`src/rtl/pulse_request_queue_if.sv`:
```
`default_nettype none
// ============================================================================
//  Module   : pulse_request_queue_if
//  Brief    : Request-in / grant-out bundle for the pulse request queue.
//  Revision : 1.0 - initial release
// ============================================================================
interface pulse_request_queue_if #(
    parameter int DATA_W   = 8,
    parameter int NUM_CORE = 2,
    parameter int DEPTH    = 8,
    parameter int DROP_W   = 8
);
    localparam int CORE_W = (NUM_CORE > 1) ? $clog2(NUM_CORE) : 1;
    localparam int CNT_W  = $clog2(DEPTH) + 1;

    logic                req_pulse;
    logic [DATA_W-1:0]   req_data;
    logic [NUM_CORE-1:0] core_busy;
    logic                grant_valid;
    logic                grant_ready;
    logic [DATA_W-1:0]   grant_data;
    logic [CORE_W-1:0]   grant_core;
    logic [CNT_W-1:0]    count;
    logic                full;
    logic                empty;
    logic [DROP_W-1:0]   drop_cnt;

    modport slave (
        input  req_pulse, req_data, core_busy, grant_ready,
        output grant_valid, grant_data, grant_core, count, full, empty, drop_cnt
    );

    modport master (
        output req_pulse, req_data, core_busy, grant_ready,
        input  grant_valid, grant_data, grant_core, count, full, empty, drop_cnt
    );
endinterface
`default_nettype wire

```
`src/rtl/pulse_request_queue.sv`:
```
`default_nettype none
// ============================================================================
//  Module   : pulse_request_queue
//  Brief    : Show-ahead request FIFO with round-robin idle-core selection
//             and a saturating drop counter.
//  Revision : 1.0 - initial release
// ============================================================================
module pulse_request_queue #(
    parameter int DATA_W   = 8,
    parameter int NUM_CORE = 2,
    parameter int DEPTH    = 8,
    parameter int DROP_W   = 8
) (
    input  wire logic              clk,
    input  wire logic              rst,
    pulse_request_queue_if.slave   bus
);
    localparam int CORE_W = (NUM_CORE > 1) ? $clog2(NUM_CORE) : 1;
    localparam int CNT_W  = $clog2(DEPTH) + 1;
    localparam int PTR_W  = $clog2(DEPTH);

    localparam logic [CORE_W-1:0] c_last_core = CORE_W'(NUM_CORE - 1);
    localparam logic [CNT_W-1:0]  c_depth     = CNT_W'(DEPTH);

    logic [DATA_W-1:0] r_mem [DEPTH];
    logic [PTR_W-1:0]  r_wr_ptr;
    logic [PTR_W-1:0]  r_rd_ptr;
    logic [CNT_W-1:0]  r_count;
    logic [CORE_W-1:0] r_rr_ptr;
    logic [DROP_W-1:0] r_drop_cnt;

    logic              w_full;
    logic              w_empty;
    logic              w_push;
    logic              w_pop;
    logic              w_drop;
    logic              w_found;
    logic              w_grant_valid;
    logic [CORE_W-1:0] w_grant_core;
    logic [CORE_W-1:0] w_scan;
    logic [CORE_W-1:0] w_rr_next;

    assign w_full  = (r_count == c_depth);
    assign w_empty = (r_count == '0);

    // Walk the cores starting at the round-robin pointer; first idle one wins.
    always_comb begin
        w_found      = 1'b0;
        w_grant_core = '0;
        w_scan       = r_rr_ptr;
        for (int k = 0; k < NUM_CORE; k++) begin
            if (!w_found && !bus.core_busy[w_scan]) begin
                w_found      = 1'b1;
                w_grant_core = w_scan;
            end
            w_scan = (w_scan == c_last_core) ? '0 : w_scan + CORE_W'(1);
        end
    end

    assign w_grant_valid = !w_empty && w_found;
    assign w_pop         = w_grant_valid && bus.grant_ready;
    // Full is judged on the registered count, so a same-cycle pop never rescues a push.
    assign w_push        = bus.req_pulse && !w_full;
    assign w_drop        = bus.req_pulse && w_full;
    assign w_rr_next     = (w_grant_core == c_last_core) ? '0 : w_grant_core + CORE_W'(1);

    always_ff @(posedge clk) begin
        if (w_push) begin
            r_mem[r_wr_ptr] <= bus.req_data;
        end
    end

    always_ff @(posedge clk or negedge rst) begin
        if (!rst) begin
            r_wr_ptr   <= '0;
            r_rd_ptr   <= '0;
            r_count    <= '0;
            r_rr_ptr   <= '0;
            r_drop_cnt <= '0;
        end else begin
            if (w_push) begin
                r_wr_ptr <= r_wr_ptr + PTR_W'(1);
            end
            if (w_pop) begin
                r_rd_ptr <= r_rd_ptr + PTR_W'(1);
                r_rr_ptr <= w_rr_next;
            end
            if (w_push && !w_pop) begin
                r_count <= r_count + CNT_W'(1);
            end else if (w_pop && !w_push) begin
                r_count <= r_count - CNT_W'(1);
            end
            if (w_drop && (r_drop_cnt != '1)) begin
                r_drop_cnt <= r_drop_cnt + DROP_W'(1);
            end
        end
    end

    assign bus.grant_valid = w_grant_valid;
    assign bus.grant_data  = r_mem[r_rd_ptr];
    assign bus.grant_core  = w_grant_core;
    assign bus.count       = r_count;
    assign bus.full        = w_full;
    assign bus.empty       = w_empty;
    assign bus.drop_cnt    = r_drop_cnt;
endmodule
`default_nettype wire

```
`src/flat_wrapper.sv`:
```
// flat-port wrapper written by rule: the top's interface ports become plain ports
module pulse_request_queue_flat 
#(
    parameter int DATA_W   = 8,
    parameter int NUM_CORE = 2,
    parameter int DEPTH    = 8,
    parameter int DROP_W   = 8
)
  (clk, rst, bus_req_pulse, bus_req_data, bus_core_busy, bus_grant_ready, bus_grant_valid, bus_grant_data, bus_grant_core, bus_count, bus_full, bus_empty, bus_drop_cnt);
  pulse_request_queue_if #(.DATA_W(DATA_W), .NUM_CORE(NUM_CORE), .DEPTH(DEPTH), .DROP_W(DROP_W)) bus_i ();
  input  wire logic clk;
  input  wire logic rst;
  input wire logic [$bits(bus_i.req_pulse)-1:0] bus_req_pulse;
  input wire logic [$bits(bus_i.req_data)-1:0] bus_req_data;
  input wire logic [$bits(bus_i.core_busy)-1:0] bus_core_busy;
  input wire logic [$bits(bus_i.grant_ready)-1:0] bus_grant_ready;
  output wire logic [$bits(bus_i.grant_valid)-1:0] bus_grant_valid;
  output wire logic [$bits(bus_i.grant_data)-1:0] bus_grant_data;
  output wire logic [$bits(bus_i.grant_core)-1:0] bus_grant_core;
  output wire logic [$bits(bus_i.count)-1:0] bus_count;
  output wire logic [$bits(bus_i.full)-1:0] bus_full;
  output wire logic [$bits(bus_i.empty)-1:0] bus_empty;
  output wire logic [$bits(bus_i.drop_cnt)-1:0] bus_drop_cnt;
  assign bus_i.req_pulse = bus_req_pulse;
  assign bus_i.req_data = bus_req_data;
  assign bus_i.core_busy = bus_core_busy;
  assign bus_i.grant_ready = bus_grant_ready;
  assign bus_grant_valid = bus_i.grant_valid;
  assign bus_grant_data = bus_i.grant_data;
  assign bus_grant_core = bus_i.grant_core;
  assign bus_count = bus_i.count;
  assign bus_full = bus_i.full;
  assign bus_empty = bus_i.empty;
  assign bus_drop_cnt = bus_i.drop_cnt;
  pulse_request_queue #(.DATA_W(DATA_W), .NUM_CORE(NUM_CORE), .DEPTH(DEPTH), .DROP_W(DROP_W)) u_core (.clk(clk), .rst(rst), .bus(bus_i));
endmodule
```
`config.mk`:
```
export PLATFORM = ihp-sg13g2
export DESIGN_NAME = pulse_request_queue_flat
export DESIGN_NICKNAME = d
export VERILOG_FILES = /design/src/rtl/pulse_request_queue_if.sv /design/src/rtl/pulse_request_queue.sv /design/src/flat_wrapper.sv
export SDC_FILE = /design/constraint.sdc
export NUM_CORES = 1
export LEC_CHECK = 0
export ABC_AREA = 1
export BUFFER_PORTS_ARGS = -buffer_cell sg13g2_buf_2
export CAP_MARGIN = 20
export CORE_MARGIN = 24
export CORE_UTILIZATION = 55
export DETAILED_ROUTE_END_ITERATION = 7
export PLACE_DENSITY = 0.74
export SETUP_SLACK_MARGIN = 0.4
export SYNTH_ARGS = -nofsm -noshare
export SYNTH_HDL_FRONTEND = slang
export SYNTH_SLANG_ARGS = --single-unit
```
`constraint.sdc`:
```
create_clock -name clk -period 1.3 [get_ports clk]
set_input_delay 0.195 -clock clk [delete_from_list [all_inputs] [get_ports clk]]
set_output_delay 0.195 -clock clk [all_outputs]
set_load 0.005 [all_outputs]
```
==> results of run 1 <==
power groups by stage:
stage	Clock (uW)	Combinational, uW	Sequential (uW)
2_1_floorplan	0	1990	5420
3_3_place_gp	0	2790	5520
3_5_place_dp	0	2890	5560
4_1_cts	1680	3630	5530
5_1_grt	1830	4950	5720
6_report	1720	4580	5640
layer usage:
layer	GRT usage, %	vias up
Metal5	0	-
Metal4	0.224	6
Metal1	-	1852
Metal2	21.8	1818
Metal3	11.3	284
repair_timing:
item	4_1_cts	5_1_grt
setup endpoints to repair	96	103
resized for setup	110	89
setup buffers	52	22
gates cloned	0	0
endpoints found under the hold margin	0	0
pin swaps	26	26
placed cells by master (no fill, tap or decap), types with 3 or more instances in the layout:
cell type / n
a21o_1: 5
a21oi_1: 17
a21oi_2: 34
a221oi_1: 11
a22oi_1: 7
buf_1: 48
buf_16: 6
buf_2: 54
buf_4: 6
buf_8: 58
dfrbpq_1: 73
dfrbpq_2: 10
inv_1: 49
inv_2: 8
nand2_1: 26
nand2_2: 35
nand3_1: 4
nor2_1: 5
nor2_2: 38
nor2b_2: 3
nor3_2: 5
nor4_2: 3
o21ai_1: 54
tiehi: 64
xnor2_1: 13
cells by family after synthesis:
group / after synthesis / synth area share, %
compound gates: 128 / 17.6
flops: 83 / 56.7
simple gates: 125 / 14.9
other cells: 1 / 0.101
buf+inv: 66 / 7.74
xor+xnor: 15 / 3.03
metrics by stage:
step	power, uW	hold slack, ns
3_5_place_dp	8450	0.283
3_3_place_gp	8320	0.275
5_1_grt	12500	0.0194
4_1_cts	10800	0.0237
2_1_floorplan	7410	0.266
6_report	11900	0.0408
critical path, cell delays in order (launching register included):
cell and delay, ns:
dfrbpq_2 0.21, buf_8 0.09, buf_16 0.08, o21ai_1 0.11, a21oi_1 0.06, a221oi_1 0.14, a22oi_1 0.15, buf_2 0.12
how the worst max path moves through the flow:
| stage | startpoint | to | slack, ns | depth (start not counted) |
|---|---|---|---|---|
| 3_5_place_dp | u_core.bus.count[2] | u_core.bus.count[3] | 0.001 | 8 |
| 6_report | u_core.r_rd_ptr[0] | bus_grant_data[1] | -0.18 | 7 |
| 5_1_grt | u_core.r_rd_ptr[0] | bus_grant_data[1] | -0.27 | 7 |
| 2_1_floorplan | u_core.bus.count[0] | u_core.r_mem[6][7] | 0.18 | 9 |
| 3_3_place_gp | u_core.bus.count[2] | u_core.bus.count[3] | 0.05 | 8 |
| 4_1_cts | u_core.r_rd_ptr[0] | bus_grant_data[1] | -0.11 | 7 |
layout make-up:
cell class                 instances  area, um^2  area share [%]
clock buffer                      19         406            3.88
clock inverter                    13        70.8           0.675
inverter                          48         336            3.20
multi-input combinational        268        2960            28.2
sequential                        83        4080            39.0
tie                               64         464            4.43
timing repair buffer             153        2160            20.6
sequential cells by signal, summed over array words and instances, names as in the netlist:
| signal | count |
|---|---|
| u_core.bus.count | 4 |
| u_core.r_rd_ptr | 3 |
| u_core.r_wr_ptr | 3 |
| u_core.r_rr_ptr | 1 |
| u_core.r_mem | 64 |
| u_core.bus.drop_cnt | 8 |
==> out/results.tsv, run 1 <==
stage	metric	value	unit
outcome	status	complete, but fails checks	
outcome	violations	fanout limit, setup timing	
yosys	synthCells	418	
routing	wl_metal2	9.79	mm
floorplanning	initial_utilization	57.3	%
placed_design	dp_hpwl	9.98	mm
yosys	synth_top_area_share	56.7	%
routing	dr_wl_metal3	6.77	mm
worst_setup_path	worstReg2RegStart	u_core.bus.count[1]	
worst_setup_path	reg2regPathDepth	11	
power	vdd_drop_max	13.3	mV
power	switching_share	30.0	%
yosys	synth_most_common_cell	dfrbpq_1	
floorplanning	core_area	0.0125	mm^2
worst_setup_path	r2r-end	u_core.bus.count[3]	
min_path	hold_class	input pin to flop	
routing	finalWirelength	18.8	mm
sta	finalSetupTns	-0.870	ns
power	p_switching	3580	uW
power	p_int	8370	uW
sta	setup_ws	-0.182	ns
sta	hold_viol_final	0	
placed_design	placed_cells	542	
floorplanning	die_h	162	um
floorplanning	dieWidth	162	um
sta	maxSlewHeadroom	91.0	%
sta	rsz0062_at_grt	true	
yosys	synthFlopType	dfrbpq_1	
floorplanning	taps	0	
clocking	cts_tree	built	
yosys	synth_common_cells	83 x dfrbpq_1, 54 x o21ai_1, 53 x nand2_1	
clocking	clk_path_buf_depth	2	
routing	drc_errors	0	
routing	vias_per_cell	6.11	
clocking	htree_levels	4	
worst_setup_path	start_kind	flop	
global_route	grt_overflow	0	
routing	ant_nets	0	
finish	finalNetCount	649	
routing	highest_layer	Metal5	
floorplanning	num_rows	29	
clocking	cts_hold_buf	0	
sta	drv_fanout	1	
power	power_leakage	0.241	uW
yosys	ys_seq_elements	83	
min_path	min_to	u_core.r_mem[4][6]	
routing	via_count	3960	
placed_design	gp_congestion	0.479	
worst_setup_path	crit_required	1.11	ns
sta	worst_pin_slew	0.226	ns
flow_run	max-cap-violations	0	
worst_setup_path	critPathMaxFanout	8	
clocking	insertion_delay	0.34	ns
global_route	grt_pass1_vias	3484	
global_route	antenna_found_initial	0	
clocking	cts_root_buf	buf_4	
clocking	path_clk_slew	0.04	ns
finish	final_util	83.7	%
floorplanning	pin_count	38	
yosys	synth_area	0.00718	mm^2
yosys	synth_area_leader_cell	dfrbpq_1	
worst_setup_path	arrival	1.29	ns
placed_design	portBuffers	37	
routing	wl_per_cell	29.1	um
worst_setup_path	reg2reg_slack	-0.04	ns
sta	slew_violations	0	
sta	setup_viol	13	
sta	finalCritPeriodShare	114	%
routing	first_pass_iters	5	
placed_design	dp_slack	0.00132	ns
worst_setup_path	worstSetupPathType	flop to primary output	
yosys	yosysWarnings	1	
routing	drt_iter0_markers	325	
clocking	cts_num_sinks	83	
min_path	hold_start	bus_req_data[6]	
power	power_frac_clock	14.4	%
finish	fin_cells	648	
power	power.share.combinational	38.4	%
yosys	synth_area_leaders	dfrbpq_1 57%, o21ai_1 6.8%, a21oi_1 6.2%, nand2_1 5.4%, nor2_1 3.8%	
yosys	yosysSeqAreaShare	56.7	%
finish	n_antenna_cell	0	
global_route	grt_max_degree	17	
placed_design	place_area	0.00826	mm^2
routing	wl_metal4	2.25	mm
finish	fillers	391	
sta	fin_skew	0.00508	ns
finish	area_growth	46.0	%
sta	max_freq	675	MHz
min_path	min_delay_path_depth	3	
finish	finalInstanceArea	0.0105	mm^2
global_route	grt_pass1_wl	23.6	mm
yosys	yosysUniqueCellTypes	30	
power	pwr-share-seq	47.2	%
clocking	cts_made_buffers	17	
global_route	grt_use_total	8.01	%
yosys	syn_avg_cell_area	17.2	um^2
finish	drive_gt1_share	40.7	%
power	powerDensity	1140	mW/mm^2
worst_setup_path	endpoint_kind	primary output	
sta	fin_crit	1.48	ns
floorplanning	die_area	0.0263	mm^2
Power figures use the tool's default switching activity.
==> inputs of run 2 (changes only) <==
BUFFER_PORTS_ARGS = -buffer_cell sg13g2_buf_4   (was -buffer_cell sg13g2_buf_2)
==> out/results.tsv, run 2 (synthesis results as in run 1) <==
stage	metric	value	unit
worst_setup_path	arrival	1.28	ns
worst_setup_path	worstReg2RegStart	u_core.bus.count[2]	
finish	final_util	83.7	%
worst_setup_path	reg2regPathDepth	10	
clocking	insertion_delay	0.33	ns
finish	fin_cells	644	
sta	hold_slack	0.0329	ns
worst_setup_path	crit_family	compound AO/OA/AOI/OAI gates	
worst_setup_path	critPathMaxFanout	7	
floorplanning	initial_utilization	57.3	%
placed_design	placed_cells	544	
min_path	hold_class	input pin to flop	
global_route	grt_use_total	7.62	%
sta	rsz0062_at_grt	true	
finish	finalNetCount	647	
sta	fin_crit	1.47	ns
global_route	grt_pass1_vias	3592	
floorplanning	num_rows	29	
worst_setup_path	r2r-end	u_core.bus.count[2]	
routing	drc_errors	0	
routing	first_pass_iters	4	
routing	vias_per_cell	5.81	
min_path	min_delay_path_depth	3	
finish	drive_gt1_share	39.6	%
clocking	cts_root_buf	buf_4	
floorplanning	dieWidth	162	um
sta	setup_ws	-0.171	ns
sta	maxSlewHeadroom	90.6	%
sta	drv_fanout	1	
placed_design	portBuffers	37	
clocking	cts_num_sinks	83	
finish	layout_commonest_cell	dfrbpq_1	
placed_design	gp_congestion	0.480	
worst_setup_path	cp_num_cells	6	
global_route	grt_overflow	0	
sta	slew_violations	0	
sta	max_freq	680	MHz
worst_setup_path	worstSetupPathType	flop to primary output	
global_route	grt_max_degree	17	
flow_run	max-cap-violations	0	
worst_setup_path	critPathMaxStageDelay	0.24	ns
power	power_leakage	0.234	uW
worst_setup_path	reg2reg_slack	0.04	ns
sta	worst_pin_slew	0.235	ns
worst_setup_path	crit_path_frequent_cell	buf_4	
floorplanning	taps	0	
finish	largest_reg_flops	64	
power	vdd_drop_max	34.8	mV
sta	fin_skew	0.00657	ns
finish	top_register	u_core.r_mem	
routing	wl_per_cell	26.2	um
outcome	status	complete, but fails checks	
worst_setup_path	worst-path-buf-inv	3	
routing	via_count	3739	
power	powerDensity	1130	mW/mm^2
sta	setup_viol	8	
sta	hold_viol_final	0	
sta	finalCritPeriodShare	113	%
floorplanning	die_h	162	um
min_path	hold_start	bus_req_data[1]	
worst_setup_path	crit_required	1.11	ns
global_route	antenna_found_initial	0	
finish	final_cell_mix	70 x dfrbpq_1, 64 x tiehi, 58 x buf_8	
routing	ant_nets	0	
floorplanning	die_area	0.0263	mm^2
finish	n_antenna_cell	0	
clocking	cts_tree	built	
floorplanning	core_area	0.0125	mm^2
outcome	violations	fanout limit, setup timing	
floorplanning	pin_count	38	
placed_design	dp_hpwl	9.82	mm
worst_setup_path	worst_path_max_delay_cell	dfrbpq_2	
finish	area_growth	46.1	%
finish	fillers	424	
routing	finalWirelength	16.9	mm
clocking	clk_path_buf_depth	2	
min_path	min_to	u_core.r_mem[5][1]	
worst_setup_path	start_kind	flop	
routing	drt_iter0_markers	293	
worst_setup_path	path_cells	buf_1 -> nor2_2 -> buf_4 -> a221oi_1 -> a22oi_1 -> buf_4	
global_route	grt_pass1_wl	22.8	mm
clocking	cts_made_buffers	17	
clocking	path_clk_slew	0.04	ns
worst_setup_path	endpoint_kind	primary output	
clocking	htree_levels	4	
-- run 2: changes by cell type in the layout (fill, tap and decap cells not counted), moves of 2 or more --
cell / change
buf_2: -30
buf_4: +25
a21oi_1: +4
a21oi_2: -4
dfrbpq_1: -3
dfrbpq_2: +3
buf_1: +2
buf_16: -2
nor2_1: -2
nor2_2: +2
-- run 2: per-stage QoR --
step | area, um^2 | setup WS, ns | total power [uW] | TNS (ns)
2_1_floorplan | 7820 | 0.176 | 7410 | 0
3_3_place_gp | 8430 | 0.0978 | 8470 | 0
3_5_place_dp | 8430 | 0.0389 | 8590 | 0
4_1_cts | 9950 | -0.107 | 11100 | -0.787
5_1_grt | 10500 | -0.268 | 12400 | -2.27
6_report | 10500 | -0.171 | 11800 | -0.969
-- run 2: area by class of cell --
cell class	count	area, um^2	area share [%]
Sequential cell	83	4090	39.0
Tie cell	64	464	4.43
Timing Repair Buffer	151	2200	21.0
Clock inverter	13	70.8	0.675
Multi-Input combinational cell	268	2940	28.0
Clock buffer	17	392	3.74
Inverter	48	327	3.11
-- run 2: report_power, final --
group | total (uW) | internal [uW] | switching, uW
clock | 1670 | 957 | 714
combinational | 4510 | 2390 | 2120
sequential | 5630 | 5080 | 549
total | 11800 | 8440 | 3380
-- run 2: routing by layer --
metal   GRT usage (%)  part of all wire, %  wire [um]  vias up
Metal4          0.172                  6.3       1070        8
Metal1              -                    -          -     1840
Metal2           19.5                   55       9370     1742
Metal3           11.7                   38       6440      149
Metal5              0                 0.11         19        -
-- run 2: worst max-delay path by stage --
stage	startpoint	to
after global routing	u_core.r_rd_ptr[0]	bus_grant_data[0]
after floorplan	u_core.bus.count[0]	u_core.r_mem[6][7]
after CTS	u_core.r_rd_ptr[0]	bus_grant_data[7]
final	u_core.r_rd_ptr[0]	bus_grant_data[0]
after detailed placement	u_core.bus.count[2]	u_core.bus.count[3]
after global placement	u_core.bus.count[2]	u_core.bus.count[3]
-- run 2: worst reg2reg max path: stages, from the launching register on --
cell and delay [ns]:
dfrbpq_2 0.20, nor2_2 0.09, nand2_2 0.08, nor2_2 0.10, nor2_2 0.09, buf_2 0.10
a21oi_1 0.16, a21oi_2 0.07, buf_1 0.08, xnor2_1 0.09, o21ai_1 0.08
-- run 2: timing repair --
item                       in CTS  in global routing
pin swaps                      27                 25
setup endpoints to repair      95                105
hold buffers                    0                  1
setup buffers                  39                 30
hold endpoints to repair        0                  1
resized for setup             143                 41
